$ cat src/rtl/fetch_unit.sv
// Decoupled instruction-fetch front end: sequential PC generation, credit-limited request
// issue to an in-order variable-latency memory, and an instruction/PC FIFO toward decode.
module fetch_unit #(
  parameter int unsigned     XLEN     = 32,
  parameter int unsigned     DEPTH    = 4,
  parameter logic [XLEN-1:0] RESET_PC = '0
) (
  input  logic                     i_clk,
  input  logic                     i_reset,
  input  logic                     i_redirect,
  input  logic [XLEN-1:0]          i_redirect_pc,
  output logic                     o_imem_req_vld,
  output logic [XLEN-1:0]          o_imem_req_addr,
  input  logic                     i_imem_req_rdy,
  input  logic                     i_imem_rsp_vld,
  input  logic [31:0]              i_imem_rsp_data,
  output logic                     o_insn_vld,
  output logic [31:0]              o_insn,
  output logic [XLEN-1:0]          o_pc,
  input  logic                     i_insn_rdy,
  output logic [$clog2(DEPTH):0]   o_count,
  output logic [XLEN-1:0]          o_fetch_pc
);

  localparam int unsigned PW = $clog2(DEPTH);
  localparam int unsigned CW = PW + 1;

  logic [XLEN-1:0] fetch_pc_q, fetch_pc_d, rsp_pc_q, rsp_pc_d;
  logic [CW-1:0]   count_q, count_d, outst_q, outst_d, drop_q, drop_d;
  logic [PW-1:0]   rd_ptr_q, rd_ptr_d, wr_ptr_q, wr_ptr_d;
  logic [31:0]     insn_mem [DEPTH];
  logic [XLEN-1:0] pc_mem   [DEPTH];
  logic [CW:0]     credit_used;
  logic [XLEN-1:0] redirect_tgt;
  logic            req_fire, rsp_fire, push, pop;
  logic            unused_pc_bits;

  assign unused_pc_bits = ^i_redirect_pc[1:0];
  assign redirect_tgt   = {i_redirect_pc[XLEN-1:2], 2'b00};

  // Buffered plus in-flight entries may never exceed the FIFO size.
  assign credit_used    = {1'b0, count_q} + {1'b0, outst_q};
  assign o_imem_req_vld = i_reset && !i_redirect && (credit_used < (CW+1)'(DEPTH));
  assign o_insn_vld     = i_reset && !i_redirect && (count_q != '0);

  assign req_fire = o_imem_req_vld && i_imem_req_rdy;
  assign rsp_fire = i_imem_rsp_vld && (outst_q != '0);
  assign push     = rsp_fire && (drop_q == '0) && !i_redirect;
  assign pop      = o_insn_vld && i_insn_rdy;

  assign o_imem_req_addr = fetch_pc_q;
  assign o_fetch_pc      = fetch_pc_q;
  assign o_count         = count_q;
  assign o_insn          = insn_mem[rd_ptr_q];
  assign o_pc            = pc_mem[rd_ptr_q];

  always_comb begin
    fetch_pc_d = fetch_pc_q;
    rsp_pc_d   = rsp_pc_q;
    count_d    = count_q;
    outst_d    = outst_q;
    drop_d     = drop_q;
    rd_ptr_d   = rd_ptr_q;
    wr_ptr_d   = wr_ptr_q;
    if (i_redirect) begin
      fetch_pc_d = redirect_tgt;
      rsp_pc_d   = redirect_tgt;
      count_d    = '0;
      rd_ptr_d   = '0;
      wr_ptr_d   = '0;
      outst_d    = outst_q - CW'(rsp_fire);
      // Everything still in flight belongs to the abandoned path.
      drop_d     = outst_q - CW'(rsp_fire);
    end else begin
      if (req_fire) fetch_pc_d = fetch_pc_q + XLEN'(4);
      outst_d = outst_q + CW'(req_fire) - CW'(rsp_fire);
      if (rsp_fire && (drop_q != '0)) drop_d = drop_q - CW'(1);
      if (push) begin
        wr_ptr_d = wr_ptr_q + PW'(1);
        rsp_pc_d = rsp_pc_q + XLEN'(4);
      end
      if (pop) rd_ptr_d = rd_ptr_q + PW'(1);
      count_d = count_q + CW'(push) - CW'(pop);
    end
  end

  always_ff @(posedge i_clk or negedge i_reset) begin
    if (!i_reset) begin
      fetch_pc_q <= RESET_PC;
      rsp_pc_q   <= RESET_PC;
      count_q    <= '0;
      outst_q    <= '0;
      drop_q     <= '0;
      rd_ptr_q   <= '0;
      wr_ptr_q   <= '0;
    end else begin
      fetch_pc_q <= fetch_pc_d;
      rsp_pc_q   <= rsp_pc_d;
      count_q    <= count_d;
      outst_q    <= outst_d;
      drop_q     <= drop_d;
      rd_ptr_q   <= rd_ptr_d;
      wr_ptr_q   <= wr_ptr_d;
    end
  end

  always_ff @(posedge i_clk or negedge i_reset) begin
    if (!i_reset) begin
      for (int i = 0; i < DEPTH; i++) begin
        insn_mem[i] <= '0;
        pc_mem[i]   <= RESET_PC;
      end
    end else if (push) begin
      insn_mem[wr_ptr_q] <= i_imem_rsp_data;
      pc_mem[wr_ptr_q]   <= rsp_pc_q;
    end
  end

endmodule
$ cat config.mk
export PLATFORM = ihp-sg13g2
export DESIGN_NAME = fetch_unit
export DESIGN_NICKNAME = d
export VERILOG_FILES = /design/src/rtl/fetch_unit.sv
export SDC_FILE = /design/constraint.sdc
export NUM_CORES = 1
export LEC_CHECK = 0
export ABC_AREA = 1
export BUFFER_PORTS_ARGS = -buffer_cell sg13g2_buf_2
export CAP_MARGIN = 20
export CORE_MARGIN = 25
export CORE_UTILIZATION = 52
export DETAILED_ROUTE_END_ITERATION = 8
export GPL_TIMING_DRIVEN = 0
export HOLD_SLACK_MARGIN = 0.08
export MAX_ROUTING_LAYER = Metal4
export PLACE_DENSITY = 0.76
export SYNTH_ARGS = -nofsm -noshare
export SYNTH_HDL_FRONTEND = slang
export SYNTH_SLANG_ARGS = --single-unit
$ cat constraint.sdc
create_clock -name i_clk -period 2.3 [get_ports i_clk]
set_clock_uncertainty 0.1 [all_clocks]
set_input_delay 0.23 -clock i_clk [delete_from_list [all_inputs] [get_ports i_clk]]
set_output_delay 0.23 -clock i_clk [all_outputs]
set_load 0.01 [all_outputs]
==> results of run 1 <==
layout make-up:
cell class,count,area (um^2)
clock inverter,1,5.443
tie,6,43.55
sequential,321,15740
fill,2418,17080
buffer,160,1194
inverter,108,607.8
clock buffer,58,2435
multi-input combinational,1172,10240
timing repair buffer,512,4805
layer usage:
| metal | vias to the layer above | GRT usage |
|---|---|---|
| Metal3 | 894 | 0.1918 |
| Metal1 | 7293 | - |
| Metal2 | 7243 | 0.3039 |
| Metal5 | - | - |
| Metal4 | 0 | 0.006150 |
cells in the mapped netlist (3+ instances only):
| master | instances |
|---|---|
| sg13g2_nor3_2 | 9 |
| sg13g2_nand2b_1 | 9 |
| sg13g2_nand4_1 | 13 |
| sg13g2_buf_1 | 158 |
| sg13g2_a22oi_1 | 101 |
| sg13g2_nor3_1 | 13 |
| sg13g2_buf_4 | 3 |
| sg13g2_nor2_1 | 25 |
| sg13g2_dfrbpq_1 | 321 |
| sg13g2_inv_1 | 105 |
| sg13g2_o21ai_1 | 292 |
| sg13g2_inv_2 | 3 |
| sg13g2_nand3_1 | 48 |
| sg13g2_nand2_1 | 477 |
| sg13g2_xor2_1 | 5 |
| sg13g2_nand3b_1 | 7 |
| sg13g2_xnor2_1 | 18 |
| sg13g2_a21oi_1 | 150 |
worst paths after layout:
kind                                 from        endpoint  slack, ns  cells after the start
setup / recovery            o_fetch_pc[4]  o_fetch_pc[31]       -0.1                     18
hold / removal             i_imem_req_rdy   o_fetch_pc[3]       0.15                      4
setup reg to reg            o_fetch_pc[4]  o_fetch_pc[31]       -0.1                     18
hold reg to reg                pc_mem[61]      pc_mem[61]       0.19                      2
max in group asynchronous         i_reset      pc_mem[36]       0.94                      5
min in group asynchronous         i_reset     rsp_pc_q[3]       0.23                      2
critical path: stages (launching register included):
cell	delay, ns
sg13g2_dfrbpq_2	0.20
sg13g2_buf_1	0.08
sg13g2_inv_1	0.06
sg13g2_nor3_2	0.13
sg13g2_nand4_1	0.13
sg13g2_buf_2	0.13
sg13g2_nor3_2	0.10
sg13g2_nand4_1	0.18
sg13g2_nor3_2	0.13
sg13g2_nand4_1	0.18
sg13g2_nor3_2	0.15
sg13g2_nand3_1	0.13
sg13g2_nor3_2	0.10
sg13g2_nand3_1	0.14
sg13g2_nor3_2	0.12
sg13g2_nand3_1	0.09
sg13g2_nand2_1	0.05
sg13g2_nand2_1	0.05
sg13g2_nand2_1	0.04
metrics by stage:
step / std cells / util / area [um^2]
2_1_floorplan: 1768 / - / 27720
3_3_place_gp: 1961 / 0.5652 / 29470
3_5_place_dp: 2130 / 0.5887 / 30700
4_1_cts: 2337 / 0.6696 / 34910
5_1_grt: 2338 / 0.6725 / 35070
6_report: 2338 / 0.6725 / 35070
registers in the layout, indices dropped and copies added (netlist names):
name,count
drop_q,3
insn_mem,128
o_count,3
o_fetch_pc,30
outst_q,3
pc_mem,120
rd_ptr_q,2
rsp_pc_q,30
wr_ptr_q,2
repair_timing:
action,in CTS,in global routing
setup endpoints to repair,323,244
resized for setup,33,47
pin swaps,25,30
hold buffers,63,0
setup buffers,85,21
hold endpoints to repair,184,0
cell families (layout without fill, tap and decap cells):
family	count (synthesis)	after routing	synth area share
flops	321	321	0.5684
compound gates	544	544	0.1850
simple gates	605	605	0.1698
xor+xnor	23	23	0.01207
other cells	1	6	0.0002623
buf+inv	269	839	0.06446
power by group through the flow:
stage | combinational, W | clock (W) | sequential (W)
after floorplan | 0.00133 | 0 | 0.00935
after global placement | 0.00233 | 0 | 0.00949
after detailed placement | 0.00248 | 0 | 0.00944
after CTS | 0.00261 | 0.00505 | 0.00938
after global routing | 0.00293 | 0.00524 | 0.00948
final | 0.00265 | 0.00506 | 0.00940
==> run summary, run 1 <==
The overall track demand over capacity in global routing came out at 0.1693. The flop and latch count out of synthesis was 321; the switching part of the total power was 0.2152. The flow ran to the end, but the final reports show violations.

Power spread over the standard cell area amounts to 488.0 nW/um^2. Leaving out fill and tap cells, the most frequent cell in the layout is sg13g2_nand2_1. The logs give 0 for the total count of max-transition violations in the final report and 75,070 um for the wire length after detailed routing. The maximum vdd ir drop is 8997 uV. TritonCTS built the clock tree. TritonCTS created 50 clock buffers. Setup violations remaining at the end of the flow were counted as 9. The clock slew seen by the registers of the worst setup and hold paths came out at 0.03 ns. The worst setup path is captured at a register. The die is 280.7 um tall.

The sequential element share of the synthesized area came out at 0.5684. Fraction of the cycle the final worst path needs: 1.043. The relative contribution of sequential cells to total power is 0.549, and the length of routed Metal3 wiring is 33,180 um. The effective utilization at floorplan was 0.5307; the highest clock rate was 0.4167 GHz.

Entering global routing, the biggest net connects 9 pins. The run gives 0.003684 W as the switching power total. Minimum setup slack in the final design: -0.09955 ns.

For the arrival time reported for the critical path endpoint, the log shows 2.50 ns. Yosys attributes the largest share of cell area to sg13g2_dfrbpq_1, sg13g2_nand2_1, sg13g2_o21ai_1. From synthesis to final layout, the design area changed by 26.74%. The cell area that synthesis handed to floorplanning was 27,670 um^2. For this design the static power due to leakage is 1324 nW. Headroom to the max-slew limit: 0.8860. The remaining antenna violation count came out at 0. The highest metal layer carrying signal wires in the routed design is Metal4. The proportion of netlist area held by the largest area contributor was 0.5684. The number of distinct standard cells referenced by the synthesized netlist is 24. The clock share of power was 0.296; the average via count per standard cell was 6.600.

The number of global-route vias before repair was 15,250; the worst-case setup slack after placement was -0.6635 ns. Most used flip-flop cell after synthesis: sg13g2_dfrbpq_1. The checks that failed: setup timing.

After detailed routing, the wire length on Metal2 is 36,170 um. The worst path needs 2.400 ns of the cycle, external delays included. At the pin with the least slew margin, the transition time is 0.2858 ns.

The final weighted congestion in routability-driven placement was 0.7026. The mean area per synthesized cell was 15.70 um^2; the quantity of I/O buffers inserted on ports was 193. In the detailed route, the total length drawn on Metal4 is 5721 um. Number of tapcells: 0. The first-pass detailed-route iteration total is 5. Once detailed placement completed, the half-perimeter wirelength came to 54,330 um. After detailed routing, the average wire length per cell comes to 32.11 um. For the worst-skew pair, the clock arrives at the later sink with an insertion delay of 0.33 ns. The H-tree generated during clock tree synthesis spans 3 levels.

The share of final-layout standard cells stronger than drive strength 1 came out at 0.1471. The kind of start point of the critical path was a register. The tools report the max-fanout violation count as 0. The tools report the clock sink count as 321.

For this design the top-level I/O count stands at 203. The critical path is of the reg2reg type. The total of warnings raised by yosys is 1, and the number of remaining DRC errors is 0. The clock tree root driver cell was sg13g2_buf_8. The final number of hold-violating endpoints is 0. The post-synthesis instance total came out at 1,763. In the layout the commonest cells are sg13g2_nand2_1, sg13g2_buf_1, sg13g2_dfrbpq_1.

The detailed router finished its first iteration with 1,330 violations. The tightest min-delay check is of the in2reg type. The synthesized design spends more area on one cell type than any other, namely sg13g2_dfrbpq_1. The floorplan has 60 rows. After global routing the overflow that remains totals 0. The number of antenna violations at the first check in global routing is 0.

The final layout contains 2,401 nets. The die is 280.7 um wide. The region available for standard cell placement spans 52,150 um^2. The peak fanout along the critical path was 4; the maximum buffer depth of the clock tree was 3. The tools report the fraction of power consumed by combinational cells as 0.155. The final setup TNS is -0.4009 ns. The number of antenna cells inserted came out at 0. The critical path required time came out at 2.40 ns. Cell internal power was estimated by the tool at 0.01343 W. The floorplan step defined a die boundary enclosing 78,780 um^2. Worst hold slack across all endpoints: 0.1546 ns. The global-route wire length before repair was 112,300 um; the number of vias after detailed routing was 15,430.

Max-cap violations in this run came to 0. Total power for the finished layout comes to 0.01712 W. Setup repair after global routing could not meet its margin everywhere.
(Power assumes the default switching activity.)
==> run 2: changes to the inputs <==
==> constraint.sdc (replaced) <==
create_clock -name i_clk -period 2.15 [get_ports i_clk]
set_clock_uncertainty 0.1 [all_clocks]
set_input_delay 0.215 -clock i_clk [delete_from_list [all_inputs] [get_ports i_clk]]
set_output_delay 0.215 -clock i_clk [all_outputs]
set_load 0.01 [all_outputs]
==> run 2 against run 1 <==
  * The flow still finishes with violations (setup timing)
  * Wire length is 3.3% higher
  * Critical path depth is 1 higher
  * Via count is 2.0% higher
  * Final area is 0.96% higher
==> run summary, run 2 (synthesis results as in run 1) <==
After global routing the overflow that remains totals 0. Die extent in x: 280.7 um. The switching part of the total power works out to 0.2169. The quantity of I/O buffers inserted on ports was 193.

The path with the worst hold slack has its endpoint at o_fetch_pc[3]. The number of vias after detailed routing came out at 15,750. The worst setup path is captured at a register. The largest registers in the layout are insn_mem: 128 flops, pc_mem: 120 flops. CTS placed an instance of sg13g2_buf_8 at the clock tree root. The tools report the relative contribution of sequential cells to total power as 0.548. The clock tree synthesis step divided the H-tree into 3 levels. Core box area: 52,150 um^2.

Tap insertion was completed with 0 tapcells. For this block, wires on Metal2 add up to 36,820 um. The maximum buffer depth of the clock tree was 3; the transition time at the pin with the least slew margin was 0.2784 ns. For the total count of max-transition violations in the final report, the log shows 0. Dividing the detail-routed wire length by the instance count gives 32.72 um. The floorplan step set the die height to 280.7 um.

The maximum vdd ir drop came out at 16,560 uV. The highest clock rate is 0.4036 GHz. The worst register-to-register path begins at o_fetch_pc[3].

Power per cell area: 518.0 nW/um^2. The fraction of the cycle the final worst path needs was 1.152; the share of final-layout standard cells stronger than drive strength 1 was 0.1561. The tools report the effective utilization at floorplan as 0.5307. Counting cells, the worst reg-to-reg path comes to 19.

TritonCTS built the clock tree. Sum of net half-perimeters after detailed placement: 54,170 um. Across the run, the number of max-cap violations was 0. The logs give 9 for the largest net degree at the start of global routing and 50 for the number of buffers inserted during clock tree synthesis.

After detailed routing, the number of vias per cell comes to 6.644. The origin of the worst min-delay path was i_imem_req_rdy. The tools report the number of DRC markers after the initial detailed-route iteration as 1,305. The number of global-route vias before repair was 16,130. The tools report the count of pins on the block boundary as 203.

The tools report the overall track demand over capacity in global routing as 0.1782. Kind of critical path: reg2reg. The run gives 0 as the number of remaining DRC errors.

The flow ran to the end, but the final reports show violations. The max-fanout violation count is 0, and the peak fanout along the critical path is 4. 0 antenna diodes ended up in the layout. The run gives 0.6913 as the final weighted congestion in routability-driven placement. The final reports fail on setup timing. In this run the critical register-to-register path is captured at o_fetch_pc[28]. Detailed routing placed a total of 34,170 um of wire on Metal3. Final hold analysis gives a worst-case slack of 0.1644 ns. The tools report the Metal4 wire length as 6560 um. Setup repair after global routing could not meet its margin everywhere. The internal power summed over all cells came out at 0.01436 W. The clock share of power was 0.296. In this run, placement finished with an instance count of 2,132. The register with the highest flop count was insn_mem.

The number of antenna violations at the first check in global routing was 0. Compared with the post-synthesis result, the final layout area differs by 27.95%. Counting every sink on the clock net gives 321.

The run gives -0.3279 ns as the minimum setup slack in the final design. Type of the tightest min-delay check: in2reg. The worst setup path is launched from a register.

The floorplan has 60 rows. The first global-routing pass estimated 118,200 um of wire. The tools report the first-pass detailed-route iteration total as 5. Leaving out fill and tap cells, the most frequent cells in the layout are sg13g2_nand2_1, sg13g2_buf_1, sg13g2_dfrbpq_1. The final number of hold-violating endpoints is 0, and the clock slew seen by the registers of the worst setup and hold paths is 0.03 ns.

For the overall power consumption, the log shows 0.01834 W. The count of endpoints failing setup in the final report is 16. The non-filler instance count after layout is 2,370. For the finished layout, the period the worst path requires is 2.478 ns. The library cell used most frequently in the layout, excluding fill and tap cells, is sg13g2_nand2_1. For the wire length after detailed routing, the log shows 77,560 um.

The minimum setup slack among reg-to-reg paths was -0.33 ns; the arrival time reported for the critical path endpoint was 2.57 ns. The headroom to the max-slew limit is 0.8890, and the flip-flop count of the largest register after layout is 128. The remaining antenna violation count is 0. The instance count along the most critical hold path is 4, and the fraction of power consumed by combinational cells is 0.155. For this design the total switching power over the nets is 0.003979 W.

The net total in the final layout was 2,433; the die area was 78,780 um^2. The clock reaches the later pin of the worst-skew pair after 0.32 ns. Signal routing reaches up to Metal4.

STA puts the critical path data required time at 2.24 ns. Reported leakage power: 1314 nW.
## run 2: per-stage QoR
step	cell area (um^2)	utilization	setup slack (ns)	TNS (ns)
floorplan	27740	-	-0.2765	-1.345
global placement	29490	0.5655	-3.230	-886.53
detailed placement	30730	0.5893	-0.8380	-136.39
CTS	35540	0.6816	-0.2727	-2.874
global route	35410	0.6790	-0.4797	-5.622
finish	35410	0.6790	-0.3279	-2.783
## run 2: how the worst max path moves through the flow
stage          slack, ns           from             end  depth (start not counted)
4_1_cts            -0.27    rsp_pc_q[4]    rsp_pc_q[31]                         19
3_3_place_gp       -3.23        i_reset   o_fetch_pc[3]                         12
6_report           -0.33  o_fetch_pc[3]  o_fetch_pc[28]                         19
2_1_floorplan      -0.28    rsp_pc_q[2]    rsp_pc_q[31]                         18
3_5_place_dp       -0.84        i_reset   o_fetch_pc[3]                         17
5_1_grt            -0.48  o_fetch_pc[3]  o_fetch_pc[28]                         19
## run 2: layer usage
metal   GRT usage  vias up
Metal1          -     7369
Metal2     0.3150     7513
Metal3     0.1979      864
Metal4    0.01642        0
Metal5          -        -
## run 2: cell type report
cell class              count  area (um^2)
tie cells                   6        43.55
clock buffers              58         2435
plain buffers             159         1199
clock inverters             1        5.443
repair buffers            545         5113
fillers                  2366        16740
flip-flops and latches    321        15740
multi-input cells        1172        10270
inverters                 108        606.0
## run 2: power groups by stage
stage               Sequential (W)  Clock (W)  Combinational [W]
finish                      0.0101    0.00544            0.00285
global route                0.0101    0.00561            0.00315
CTS                         0.0100    0.00542            0.00280
detailed placement          0.0101          0            0.00265
global placement            0.0102          0            0.00249
floorplan                   0.0100          0            0.00142
## run 2: critical path, stage by stage (launching register included)
cell and delay [ns]:
sg13g2_dfrbpq_2 0.20, sg13g2_nand3_1 0.14, sg13g2_nor3_2 0.11, sg13g2_nand4_1 0.10, sg13g2_buf_2 0.12, sg13g2_nor3_2 0.11, sg13g2_nand4_1 0.13, sg13g2_buf_2 0.12
sg13g2_nor3_2 0.10, sg13g2_nand4_1 0.11, sg13g2_buf_2 0.12, sg13g2_nor3_2 0.11, sg13g2_nand4_1 0.15, sg13g2_buf_2 0.12, sg13g2_nor3_2 0.13, sg13g2_buf_1 0.11
sg13g2_nand2_2 0.05, sg13g2_nand2b_1 0.05, sg13g2_nand3_1 0.08, sg13g2_o21ai_1 0.09
## run 2: what timing repair did
action,CTS,global route
setup endpoints to repair,347,250
hold buffers,63,0
hold endpoints to repair,188,0
setup buffers,179,22
resized for setup,60,56
pin swaps,34,32
==> run 3: changes to the inputs <==
--- a/config.mk
+++ b/config.mk
@@ -9,12 +9,13 @@
 export BUFFER_PORTS_ARGS = -buffer_cell sg13g2_buf_2
 export CAP_MARGIN = 20
 export CORE_MARGIN = 25
-export CORE_UTILIZATION = 52
+export CORE_UTILIZATION = 53
+export CTS_BUF_LIST = sg13g2_buf_8
 export DETAILED_ROUTE_END_ITERATION = 8
 export GPL_TIMING_DRIVEN = 0
 export HOLD_SLACK_MARGIN = 0.08
 export MAX_ROUTING_LAYER = Metal4
-export PLACE_DENSITY = 0.76
+export PLACE_DENSITY = 0.77
 export SYNTH_ARGS = -nofsm -noshare
 export SYNTH_HDL_FRONTEND = slang
 export SYNTH_SLANG_ARGS = --single-unit
==> run 3 against run 2 <==
  * The run still ends with setup timing unresolved
  * Critical path depth is 3 lower
  * Sequential share of layout area is 2.0 points higher
  * Largest power group unchanged
  * Final area is 4.3% lower
  * First-iteration DRC count is 8.3% lower
  * Register-to-register slack better by 0.09 ns
==> run summary, run 3 (synthesis results as in run 1) <==
The tools report the sum of overflow across all layers after global routing as 0. Using the TritonRoute via totals, the vias-per-cell ratio works out to 6.564. Clock share of power: 0.214.

The tools report the type of destination of the critical path as a register. In this run the number of H-tree levels came out at 3. In this run the horizontal extent of the chip is 278.5 um.

The later pin in the worst-skew pair is clocked with a latency of 0.29 ns. No sink is reached through more buffers than the 3 on the longest clock path. Of all nets on the critical path, the largest fanout is 4. Entering global routing, the biggest net connects 9 pins. The tools report the relative contribution of sequential cells to total power as 0.614. OpenSTA, run right after detailed placement, puts the worst setup slack at -0.6964 ns. The run gives 33,900 um^2 as the final non-filler cell area. The worst-case IR drop observed on VDD is 8967 uV. The switching part of the total power is 0.2216.

The register with the highest flop count is insn_mem. In the final layout, the registers with the most flip-flops are insn_mem: 128 flops, pc_mem: 120 flops. The repair_antennas step left the layout with diodes totalling 0.

Highest clock rate: 0.4180 GHz. TritonCTS built the clock tree. Leaving out fill and tap cells, the most frequent cells in the layout are sg13g2_nand2_1, sg13g2_buf_1, sg13g2_dfrbpq_1.

The destination of the worst hold path was o_fetch_pc[14]. The Metal4 wire length was 5483 um. The run gives 0 as the number of antenna violations at the first check in global routing.

The fraction of the cycle the final worst path needs was 1.113; the clock sink count was 321. The run gives 15,220 as the number of global-route vias before repair. At the worst endpoint, the arrival time is 2.47 ns. Summed over all nets, the half-perimeter wirelength after detailed placement is 53,710 um. The final number of hold-violating endpoints came out at 0.

The wire length after detailed routing was 73,240 um; the number of remaining DRC errors was 0. The checks that failed: setup timing. For the final weighted congestion in routability-driven placement, the log shows 0.7093. The tools report the number of vias after detailed routing as 15,230.

The run gives 1336 nW as the reported leakage power. The chip height is 278.5 um, and the cell row count is 60. Origin of the worst min-delay path: i_redirect_pc[14].

Number of tapcells: 0. Summing all placed instances gives a cell area of 30,720 um^2. The tools report the minimum setup slack among reg-to-reg paths as -0.24 ns.

The first global-routing pass estimated 109,500 um of wire. TritonCTS created 50 clock buffers. The fraction of power consumed by combinational cells is 0.172. Counting the fill cells in the layout gives 2,490.

The first TritonRoute pass finished after 5 iterations. Wire segments on Metal3 add up to 32,740 um in the final route. The minimum setup slack in the final design is -0.2426 ns, and the count of endpoints failing setup in the final report is 11. The layout overhead on the synthesized area was 22.51%. Worst flop-to-flop path endpoint: o_fetch_pc[31]. The max-fanout violation count was 0. The effective utilization at floorplan was 0.5351; the internal power summed over all cells was 0.01271 W. The wire length per cell after detailed routing was 31.57 um. The number of DRC markers after the initial detailed-route iteration was 1,197; the final setup TNS was -1.472 ns. Port buffering added 193 buffers. The tools report the max capacitance violation total as 0. The kind of start point of the critical path was a register.

The total count of max-transition violations in the final report was 0. The net total in the final layout came out at 2,383. The flow ran to the end, but the final reports show violations.

Once detail routing completed, the nets flagged for antenna violations numbered 0. The min-delay analysis places its worst path in the category in2reg. The detailed router put a total of 35,020 um of wire on Metal2.

Leaving out fill and tap cells, the most frequent cell in the layout is sg13g2_nand2_1. The core occupancy in the finished layout is 0.6556. The count of pins on the block boundary is 203, and the cell count of the worst reg-to-reg path is 16.

The routed design could run at a clock period as short as 2.393 ns. Beginning of the worst register-to-register path: o_fetch_pc[4]. The power per cell area was 481.9 nW/um^2. Setup repair after global routing could not meet its margin everywhere.

The run gives 2.22 ns as the critical path required time. For the pin with the worst max-slew slack, the measured transition is 0.2830 ns. The core region is 51,710 um^2.

Flip-flop count of the largest register after layout: 128. The root buffer cell chosen for the clock tree is sg13g2_buf_8. After clock tree synthesis, the clock-pin slew on the worst setup and hold paths is 0.04 ns. For the headroom to the max-slew limit, the log shows 0.8871. The run gives 0.003620 W as the switching power total.

The critical path in this run is classified as reg2reg. The share of final-layout standard cells stronger than drive strength 1 was 0.1552. Overall track demand over capacity in global routing: 0.1660. The worst hold path passes through 5 cells.

The die covers 77,560 um^2.
## run 3: changes by cell type in the layout (fill, tap and decap cells not counted), moves of 2 or more
cell,change
sg13g2_nand2_1,-3
sg13g2_nand2_2,+3
sg13g2_buf_16,-49
sg13g2_a21oi_1,+2
sg13g2_a21oi_2,-2
sg13g2_inv_8,+2
sg13g2_dlygate4sd3_1,-5
sg13g2_buf_2,-4
sg13g2_buf_1,-35
sg13g2_buf_4,-8
sg13g2_buf_8,+50
## run 3: final cells by class
cell class | instances | area, um^2 | area share
Sequential cell | 321 | 15740 | 0.4642
Multi-Input combinational cell | 1172 | 10260 | 0.3028
Buffer | 159 | 1207 | 0.03559
Inverter | 108 | 616.9 | 0.01820
Clock buffer | 57 | 1344 | 0.03966
Tie cell | 6 | 43.55 | 0.001285
Timing Repair Buffer | 495 | 4665 | 0.1376
Clock inverter | 2 | 23.59 | 0.0006958
## run 3: per-layer routing
layer,track usage,vias up,share of wire
Metal5,-,-,0
Metal4,0.009351,0,0.075
Metal3,0.1899,760,0.45
Metal2,0.2925,7208,0.48
Metal1,-,7260,-
## run 3: worst max path at each step
stage | startpoint | endpoint | slack, ns | cells past startpoint
6_report | o_fetch_pc[4] | o_fetch_pc[31] | -0.24 | 16
5_1_grt | o_fetch_pc[4] | o_fetch_pc[31] | -0.44 | 16
4_1_cts | rsp_pc_q[4] | rsp_pc_q[31] | -0.33 | 18
3_5_place_dp | rsp_pc_q[2] | rsp_pc_q[31] | -0.70 | 18
3_3_place_gp | i_reset | o_fetch_pc[3] | -3.17 | 12
2_1_floorplan | rsp_pc_q[2] | rsp_pc_q[31] | -0.28 | 18
## run 3: power by group through the flow
stage | sequential (W) | combinational, W | clock, W
after floorplan | 0.0100 | 0.00142 | 0
after global placement | 0.0102 | 0.00248 | 0
after detailed placement | 0.0101 | 0.00264 | 0
after CTS | 0.0100 | 0.00278 | 0.00347
after global routing | 0.0101 | 0.00312 | 0.00370
final | 0.0100 | 0.00281 | 0.00350
## run 3: stage by stage
| step | total power (W) | hold WS (ns) | instances |
|---|---|---|---|
| 3_5_place_dp | 0.01273 | 0.1812 | 2131 |
| 5_1_grt | 0.01690 | 0.1001 | 2320 |
| 3_3_place_gp | 0.01264 | 0.1773 | 1961 |
| 2_1_floorplan | 0.01142 | 0.1680 | 1768 |
| 4_1_cts | 0.01626 | 0.08138 | 2308 |
| 6_report | 0.01634 | 0.09801 | 2320 |
## run 3: worst max-delay path, stage by stage (launching register included)
cell	delay (ns)
sg13g2_dfrbpq_2	0.21
sg13g2_nand3_1	0.13
sg13g2_buf_2	0.12
sg13g2_nor3_2	0.10
sg13g2_nand4_1	0.18
sg13g2_nor3_2	0.12
sg13g2_nand4_1	0.16
sg13g2_nor3_2	0.12
sg13g2_nand4_1	0.17
sg13g2_nor3_2	0.12
sg13g2_nand4_1	0.18
sg13g2_nor3_2	0.18
sg13g2_nand4_1	0.18
sg13g2_nand2_1	0.09
sg13g2_nand2_2	0.06
sg13g2_nand2_2	0.03
sg13g2_nand2_1	0.04
## run 3: repair_timing
| action | 4_1_cts | 5_1_grt |
|---|---|---|
| cloned | 0 | 0 |
| setup buffers | 66 | 23 |
| pin swaps | 30 | 37 |
| endpoints found under the setup margin | 345 | 260 |
| hold buffers | 58 | 0 |
| gates resized for setup | 53 | 48 |
| endpoints found under the hold margin | 168 | 0 |
